### src/rtl/timer_pkg.sv
`default_nettype none
// ============================================================================
// timer_pkg -- shared state encoding and count limits for timer_counter
// Rev 1.0
// ============================================================================
package timer_pkg;

  typedef enum logic [1:0] {
    ST_IDLE  = 2'd0,
    ST_RUN   = 2'd1,
    ST_PAUSE = 2'd2,
    ST_DONE  = 2'd3
  } state_e;

  localparam logic [7:0] LSB_MAX      = 8'd99;
  localparam logic [7:0] MSB_MAX_A    = 8'd99;
  localparam logic [7:0] BLINK_THRESH = 8'd50;

endpackage
`default_nettype wire

### src/rtl/mod100_counter.sv
`default_nettype none
// ============================================================================
// mod100_counter -- 8-bit 0..99 counter with enable, sync clear and carry-out
// Rev 1.0
// ============================================================================
module mod100_counter
  import timer_pkg::*;
(
  input  logic       clk,
  input  logic       rst_n,
  input  logic       i_en,
  input  logic       i_clr,
  output logic [7:0] o_cnt,
  output logic [7:0] o_cnt_next,
  output logic       o_carry
);

  logic [7:0] cnt_q;
  logic [7:0] cnt_d;

  always_comb begin
    cnt_d = cnt_q;
    if (i_clr) begin
      cnt_d = 8'd0;
    end else if (i_en) begin
      cnt_d = (cnt_q == LSB_MAX) ? 8'd0 : cnt_q + 8'd1;
    end
  end

  always_ff @(posedge clk or negedge rst_n) begin
    if (!rst_n) begin
      cnt_q <= 8'd0;
    end else begin
      cnt_q <= cnt_d;
    end
  end

  assign o_cnt      = cnt_q;
  assign o_cnt_next = cnt_d;
  assign o_carry    = i_en && !i_clr && (cnt_q == LSB_MAX);

endmodule
`default_nettype wire

### src/rtl/timer_counter.sv
`default_nettype none
// ============================================================================
// timer_counter -- stopwatch (seconds.hundredths) with run/pause/clear control
// Rev 1.0
// ============================================================================
module timer_counter
  import timer_pkg::*;
#(
  parameter int TICK_DIV = 1
) (
  input  logic       CLK,
  input  logic       nReset,
  input  logic       Tick100Hz,
  input  logic       Start,
  input  logic       Pause,
  input  logic       Clear,
  input  logic       ModeSel,
  input  logic [2:0] TimeControl,
  output logic [7:0] MSB,
  output logic [7:0] LSB,
  output logic       Stopped,
  output logic       Running,
  output logic       Pulse1Hz
);

  localparam int              DIV_W    = (TICK_DIV > 1) ? $clog2(TICK_DIV) : 1;
  localparam logic [DIV_W-1:0] DIV_LAST = DIV_W'(TICK_DIV - 1);

  state_e           state_q, state_d;
  logic             mode_q, mode_d;
  logic [2:0]       tc_q, tc_d;
  logic [DIV_W-1:0] div_q, div_d;
  logic             stopped_q, stopped_d;
  logic             running_q, running_d;
  logic             pulse_q, pulse_d;

  logic             cnt_en, cnt_clr;
  logic             lsb_carry, msb_carry_unused;
  logic [7:0]       lsb_next, msb_next_unused;
  logic [7:0]       msb_target;
  logic             at_term_next;

  assign msb_target   = mode_q ? ({5'd0, tc_q} + 8'd1) : MSB_MAX_A;
  // The increment that lands on xx.99 of the target second is the terminal edge.
  assign at_term_next = (LSB == (LSB_MAX - 8'd1)) && (MSB == msb_target);

  always_comb begin
    state_d = state_q;
    mode_d  = mode_q;
    tc_d    = tc_q;
    div_d   = div_q;
    cnt_en  = 1'b0;
    cnt_clr = 1'b0;
    if (Clear) begin
      state_d = ST_IDLE;
      div_d   = '0;
      cnt_clr = 1'b1;
    end else begin
      case (state_q)
        ST_IDLE: begin
          if (Start) begin
            state_d = ST_RUN;
            mode_d  = ModeSel;
            tc_d    = TimeControl;
          end
        end
        ST_RUN: begin
          if (Pause) begin
            state_d = ST_PAUSE;
          end else if (Tick100Hz) begin
            if (div_q == DIV_LAST) begin
              div_d  = '0;
              cnt_en = 1'b1;
              if (at_term_next) state_d = ST_DONE;
            end else begin
              div_d = div_q + 1'b1;
            end
          end
        end
        ST_PAUSE: begin
          if (Start) state_d = ST_RUN;
        end
        default: ;
      endcase
    end
  end

  always_comb begin
    running_d = (state_d == ST_RUN);
    stopped_d = (state_d == ST_DONE);
    pulse_d   = (lsb_next >= BLINK_THRESH) && ((state_d == ST_RUN) || (state_d == ST_PAUSE));
  end

  always_ff @(posedge CLK or negedge nReset) begin
    if (!nReset) begin
      state_q   <= ST_IDLE;
      mode_q    <= 1'b0;
      tc_q      <= 3'd0;
      div_q     <= '0;
      stopped_q <= 1'b0;
      running_q <= 1'b0;
      pulse_q   <= 1'b0;
    end else begin
      state_q   <= state_d;
      mode_q    <= mode_d;
      tc_q      <= tc_d;
      div_q     <= div_d;
      stopped_q <= stopped_d;
      running_q <= running_d;
      pulse_q   <= pulse_d;
    end
  end

  mod100_counter u_lsb (
    .clk        (CLK),
    .rst_n      (nReset),
    .i_en       (cnt_en),
    .i_clr      (cnt_clr),
    .o_cnt      (LSB),
    .o_cnt_next (lsb_next),
    .o_carry    (lsb_carry)
  );

  mod100_counter u_msb (
    .clk        (CLK),
    .rst_n      (nReset),
    .i_en       (lsb_carry),
    .i_clr      (cnt_clr),
    .o_cnt      (MSB),
    .o_cnt_next (msb_next_unused),
    .o_carry    (msb_carry_unused)
  );

  assign Stopped  = stopped_q;
  assign Running  = running_q;
  assign Pulse1Hz = pulse_q;

endmodule
`default_nettype wire

### config.mk
export PLATFORM = asap7
export DESIGN_NAME = timer_counter
export DESIGN_NICKNAME = d
export VERILOG_FILES = /design/src/rtl/timer_pkg.sv /design/src/rtl/mod100_counter.sv /design/src/rtl/timer_counter.sv
export SDC_FILE = /design/constraint.sdc
export NUM_CORES = 1
export LEC_CHECK = 0
export ABC_AREA = 1
export BUFFER_PORTS_ARGS = -buffer_cell BUFx4_ASAP7_75t_R
export CAP_MARGIN = 30
export CORE_ASPECT_RATIO = 0.9
export CORE_MARGIN = 1
export CORE_UTILIZATION = 39
export CORNER = TC
export CTS_BUF_LIST = BUFx4_ASAP7_75t_R
export DETAILED_ROUTE_END_ITERATION = 8
export GPL_ROUTABILITY_DRIVEN = 1
export SKIP_CTS_REPAIR_TIMING = 1
export SLEW_MARGIN = 20
export SYNTH_ARGS = -nofsm -noshare
export SYNTH_HDL_FRONTEND = slang
export SYNTH_SLANG_ARGS = --single-unit
export TNS_END_PERCENT = 30
### constraint.sdc
# times in ps, capacitances in fF
create_clock -name CLK -period 730 [get_ports CLK]
set_input_delay 36.5 -clock CLK [delete_from_list [all_inputs] [get_ports CLK]]
set_output_delay 36.5 -clock CLK [all_outputs]
set_load 1 [all_outputs]
==> flow_metrics.env, run 1 <==
export IMPL_ys_warn_count=1
export IMPL_fmax_mhz=3234
export IMPL_final_layout_size_suffix_gt1_frac=0.3105
export IMPL_ff2ff_path_depth=10
export IMPL_seqPwrFrac=0.429
export IMPL_wl_m2_um=194
export IMPL_io_buffer_count=28
export IMPL_maxCapViolCount=0
export IMPL_rsz0062_at_grt="no"
export IMPL_fin_tns_setup_ps=0
export IMPL_ys_ff_latch=25
export IMPL_most_common_layout_cells="INVx1, BUFx4, DFFASRHQNx1, TIEHIx1"
export IMPL_fp_dieH_um=9.636
export IMPL_power_density_mw_per_mm2=2346
export IMPL_critical_path_class="reg2reg"
export IMPL_fp_coreArea_um2=61.41
export IMPL_tritoncts="built"
export IMPL_vias=1649
export IMPL_routed_wl_m4_um=31
export IMPL_cp_arrival_ps=347
export IMPL_cts_root_buffer="BUFx4"
export IMPL_min_period_over_period=0.4236
export IMPL_routed_wl_um=437
export IMPL_dpl_hpwl_um=354
export IMPL_m3_length_um=197
export IMPL_ant_nets=0
export IMPL_antenna_cells=0
export IMPL_drt_iter0_markers=10
export IMPL_first_global_vias=1539
export IMPL_final_common_cell="INVx1"
export IMPL_die_w_um=10.48
export IMPL_cts_htree_levels=1
export IMPL_clkPwrFrac=0.273
export IMPL_grt_start_max_net_pins=26
export IMPL_numCtsBuffers=3
export IMPL_place_congestion=0.5372
export IMPL_avgSynthCellArea_um2=0.1296
export IMPL_via_per_inst=5.460
export IMPL_ir_drop_uv=1134
export IMPL_status="complete, no violations"
export IMPL_worst_setup_path_start_kind="register"
export IMPL_synthCells=195
export IMPL_drc=0
export IMPL_cts_sinks=25
export IMPL_initial_core_util=0.4114
export IMPL_num_io_pins=29
export IMPL_combPwrFrac=0.298
export IMPL_yosysSeqAreaShare=0.3751
export IMPL_dr_pass1_iters=2
export IMPL_switching_share=0.3742
export IMPL_slew_violations=0
export IMPL_place_inst=297
export IMPL_p_switching_uw=27.04
export IMPL_crit_path_end_kind="register"
export IMPL_fillers=358
export IMPL_num_rows=27
export IMPL_grt_pass1_wl_um=724
export IMPL_final_util=0.5017
export IMPL_critical_path_required_ps=768
export IMPL_wl_per_cell_um=1.447
export IMPL_grt_overflow_total=0
export IMPL_synth_area_um2=25.27
export IMPL_hold_class="in2async"
export IMPL_nets=259
export IMPL_multiInputGateArea_um2=13.28
export IMPL_stdcell_count=302
export IMPL_die_area_um2=101.0
export IMPL_grt_usage=0.05669
export IMPL_cts_path_max_buffers=2
export IMPL_cts_clk_slew_worst_paths_ps=27
export IMPL_tightest_slew_ps=88.22
export IMPL_p_leak_uw=0.02366
export IMPL_crit_path_max_fanout=8
export IMPL_fin_ws_ps=420.8
export IMPL_p_int_uw=45.21
export IMPL_pre_cts_ws_ps=417.0
export IMPL_regArea_um2=9.477
export IMPL_post_route_min_period_ps=309.2
export IMPL_slew_headroom=0.7243
export IMPL_worstSkewPairLatency_ps=54
export IMPL_clock_skew_final_ps=3.869
export IMPL_syn_to_final_growth_pct=21.93
export IMPL_setup_viol=0
export IMPL_synth_distinct_cells=29
export IMPL_finalHoldViolations=0
[kinds of logic (layout without fill, tap and decap cells)]
logic type	count (synthesis)	in the layout	share of synthesized area
buffers and inverters	47	76	0.09752
and+or+nand+nor	82	82	0.3451
xor gates and xnor gates	4	4	0.02539
DFF	25	25	0.3751
AOI/OAI and AO/OA	36	36	0.1552
other	1	25	0.001731
[power by group through the flow]
stage / clock [uW] / combinational, uW / sequential [uW]
floorplan: 0 / 19.9 / 30.0
global placement: 0 / 21.4 / 31.8
detailed placement: 0 / 21.5 / 31.8
CTS: 20.5 / 21.6 / 31.0
global route: 21.4 / 22.7 / 31.2
finish: 19.8 / 21.5 / 31.0
[sequential cells by signal, indices dropped and copies added (netlist names)]
| signal | cells |
|---|---|
| tc_q | 3 |
| Stopped | 1 |
| state_q | 2 |
| u_msb.o_cnt | 8 |
| u_lsb.o_cnt | 8 |
| mode_q | 1 |
| Running | 1 |
| Pulse1Hz | 1 |
[cells in the mapped netlist (all sizes together)]
library cell  count  area [um^2]
INV              43        2.085
NOR2             27        2.770
DFFASRHQN        25        9.477
NAND2            21        1.895
OAI21            12        1.400
AND2             10       0.8748
OA21             10        1.021
AND3              9       0.7873
AO21              6       0.5249
AOI21             6       0.6998
NAND3             5        1.064
OR3               5       0.4374
BUF               4       0.3791
NOR3              4       0.7727
XOR2              3       0.4811
AND5              1       0.1166
AO221             1       0.1604
OA211             1       0.1166
TIEHI             1      0.04374
XNOR2             1       0.1604
[critical path: stages (launching register included)]
cell	delay, ps
DFFASRHQNx1	80
NOR2x2	31
NAND2x2	20
NOR2x1	14
AOI21x1	45
INVx5	25
NOR2x1	21
NAND3x1	13
OAI21x1	15
NOR2x1	14
AOI21x1	14
[per-stage QoR]
| step | cell area, um^2 | hold slack [ps] | power [uW] |
|---|---|---|---|
| 5_1_grt | 30.81 | 1.136 | 75.35 |
| 3_3_place_gp | 30.37 | 50.48 | 53.25 |
| 2_1_floorplan | 26.32 | 15.34 | 49.85 |
| 3_5_place_dp | 30.37 | 50.47 | 53.27 |
| 6_report | 30.81 | 0.9243 | 72.27 |
| 4_1_cts | 30.73 | -13.81 | 73.07 |
[final cells by class]
type / instances / share of cell area
tie: 25 / 0.03549
inverter: 43 / 0.06768
clock inverter: 1 / 0.001893
clock buffer: 3 / 0.009938
sequential: 25 / 0.3076
multi-input combinational: 122 / 0.4311
timing repair buffer: 29 / 0.09513
tap: 54 / 0.05111
[routing by layer]
metal,track usage,share of wire
M2,0.1344,0.44
M3,0.1058,0.45
M4,0.02154,0.071
M5,0.01516,0.032
M6,0,0
M7,0,0
[final timing paths]
kind                       startpoint        endpoint  slack, ps
setup / recovery           state_q[0]        Pulse1Hz        421
hold / removal                 nReset  u_msb.o_cnt[4]        0.9
setup reg to reg           state_q[0]        Pulse1Hz        421
hold reg to reg               tc_q[2]         tc_q[2]         72
max in group asynchronous      nReset      state_q[0]        704
min in group CLK                Clear  u_lsb.o_cnt[0]          8
No activity file was read; power rests on OpenSTA's default activity.
==> inputs of run 2 (changes only) <==
Settings changed: ABC_AREA 1 to 0.
Clock period 730 ps to 277 ps, I/O delays scaled along.
==> flow_metrics.env, run 2 <==
export IMPL_fp_dieH_um=9.127
export IMPL_cts_root_buffer="BUFx4"
export IMPL_ys_ff_latch=25
export IMPL_syn_to_final_growth_pct=42.58
export IMPL_num_rows=26
export IMPL_via_per_inst=5.692
export IMPL_crit_path_end_kind="register"
export IMPL_rsz0062_at_grt="yes"
export IMPL_ir_drop_uv=1775
export IMPL_p_leak_uw=0.02856
export IMPL_vias=1776
export IMPL_cts_htree_levels=1
export IMPL_min_period_over_period=1.070
export IMPL_grt_usage=0.06334
export IMPL_numCtsBuffers=3
export IMPL_die_w_um=9.919
export IMPL_fp_coreArea_um2=55.35
export IMPL_place_inst=293
export IMPL_num_io_pins=29
export IMPL_place_congestion=0.5575
export IMPL_fin_ws_ps=-19.38
export IMPL_most_common_layout_cells="BUFx3, BUFx4, INVx1"
export IMPL_violations="setup timing"
export IMPL_tritoncts="built"
export IMPL_stdcell_count=312
export IMPL_critical_path_required_ps=317
export IMPL_crit_path_max_fanout=5
export IMPL_antenna_cells=0
export IMPL_grt_overflow_total=0
export IMPL_synth_area_um2=22.02
export IMPL_pre_cts_ws_ps=-26.53
export IMPL_io_buffer_count=28
export IMPL_finalPower_uw=189.2
export IMPL_tightest_slew_ps=117.0
export IMPL_synthDominantCellAreaShare=0.4305
export IMPL_cts_sinks=25
export IMPL_power_density_mw_per_mm2=6029
export IMPL_die_area_um2=90.53
export IMPL_critical_path_class="reg2reg"
export IMPL_final_cell_area_um2=31.39
export IMPL_ys_async_sr_fraction=1.000
export IMPL_nets=271
export IMPL_synth_largest_area_cell="DFFASRHQNx1"
export IMPL_initial_core_util=0.3978
export IMPL_slew_violations=0
export IMPL_status="finished, violations left"
export IMPL_dr_pass1_iters=3
export IMPL_final_common_cell="BUFx3"
export IMPL_synth_distinct_cells=28
export IMPL_grt_pass1_wl_um=755
export IMPL_ant_nets=0
export IMPL_routed_wl_um=461
export IMPL_post_route_min_period_ps=296.4
export IMPL_synth_area_leaders="DFFASRHQNx1, INVx1, AND3x1"
export IMPL_dpl_hpwl_um=359.9
export IMPL_first_global_vias=1682
export IMPL_synth_most_common_cell="INVx1"
export IMPL_ys_flop_type="DFFASRHQNx1"
export IMPL_worstSkewPairLatency_ps=54
export IMPL_cts_path_max_buffers=2
export IMPL_cp_arrival_ps=337
export IMPL_finalHoldViolations=0
export IMPL_synthTopCellsByCount="INVx1, DFFASRHQNx1, AND3x1"
export IMPL_drt_iter0_markers=26
export IMPL_setup_viol=7
export IMPL_ys_warn_count=1
export IMPL_final_layout_size_suffix_gt1_frac=0.4154
export IMPL_maxCapViolCount=0
export IMPL_slew_headroom=0.6345
export IMPL_fmax_mhz=3374
export IMPL_yosysSeqAreaShare=0.4305
export IMPL_grt_start_max_net_pins=26
export IMPL_hold_class="in2reg"
export IMPL_place_area_um2=29.70
export IMPL_synthCells=164
export IMPL_worst_setup_path_start_kind="register"
export IMPL_whs_ps=2.062
export IMPL_drc=0
export IMPL_clock_skew_final_ps=2.694
export IMPL_wl_per_cell_um=1.478
export IMPL_avgSynthCellArea_um2=0.1342
export IMPL_cts_clk_slew_worst_paths_ps=27
[run 2: changes by cell type after synthesis, moves of 4 or more]
cell	change
OR2x2	+5
OAI21x1	-9
XNOR2x1	+4
NAND2x1	-11
OR4x1	+7
NOR2x1	-11
INVx1	-9
OR5x1	+7
AOI21x1	-5
NOR2x2	-7
[run 2: per-stage QoR]
step	util	setup TNS (ps)
3_3_place_gp	0.5366	-136.8
5_1_grt	0.5672	-144.2
2_1_floorplan	-	-229.0
3_5_place_dp	0.5366	-178.1
6_report	0.5672	-92.37
4_1_cts	0.5440	-214.1
[run 2: worst max-delay path: stages (launching register included)]
cell	delay, ps
DFFASRHQNx1	81
BUFx3	32
NAND2x1	10
AO21x1	20
XNOR2x2	34
OR5x1	49
AO32x1	41
NOR2x1	14
[run 2: layout make-up]
cell class / instances / area, um^2
clock buffers: 4 / 0.4082
flip-flops and latches: 25 / 9.477
fillers: 331 / 23.95
well taps: 52 / 1.516
repair buffers: 74 / 6.794
inverters: 28 / 1.239
tie cells: 25 / 1.094
multi-input cells: 104 / 10.86
[run 2: kinds of logic after synthesis]
family / count (synthesis) / share of synthesized area
AOI/OAI and AO/OA: 25 / 0.1199
xor gates and xnor gates: 7 / 0.05364
buffers and inverters: 34 / 0.07682
DFF: 25 / 0.4305
other: 1 / 0.001987
and+or+nand+nor: 72 / 0.3172
[run 2: final timing paths]
check                                 end  slack [ps]  depth (start not counted)      startpoint
max                               Stopped         -19                          7         tc_q[0]
min                            state_q[0]           2                          2           Start
max reg2reg                       Stopped         -19                          7         tc_q[0]
min reg2reg                u_lsb.o_cnt[5]          87                          3  u_lsb.o_cnt[5]
max in group asynchronous      state_q[1]         239                          3          nReset
min in group asynchronous         Stopped           7                          3          nReset
[run 2: report_power, final]
part / total (uW) / switching, uW / internal (uW)
registers: 76.8 / 6.10 / 70.7
logic: 53.7 / 23.1 / 30.6
clock network: 58.7 / 32.6 / 26.2
total: 189 / 61.8 / 127
[run 2: per-layer routing]
metal  up-vias  global-route usage  routed length, um
M1         715                   -                  -
M2         952              0.1478                181
M3          94              0.1204                225
M4          15             0.02287                 43
M5           0             0.01928                  9
M6           0                   0                  0
M7           -                   0                  0
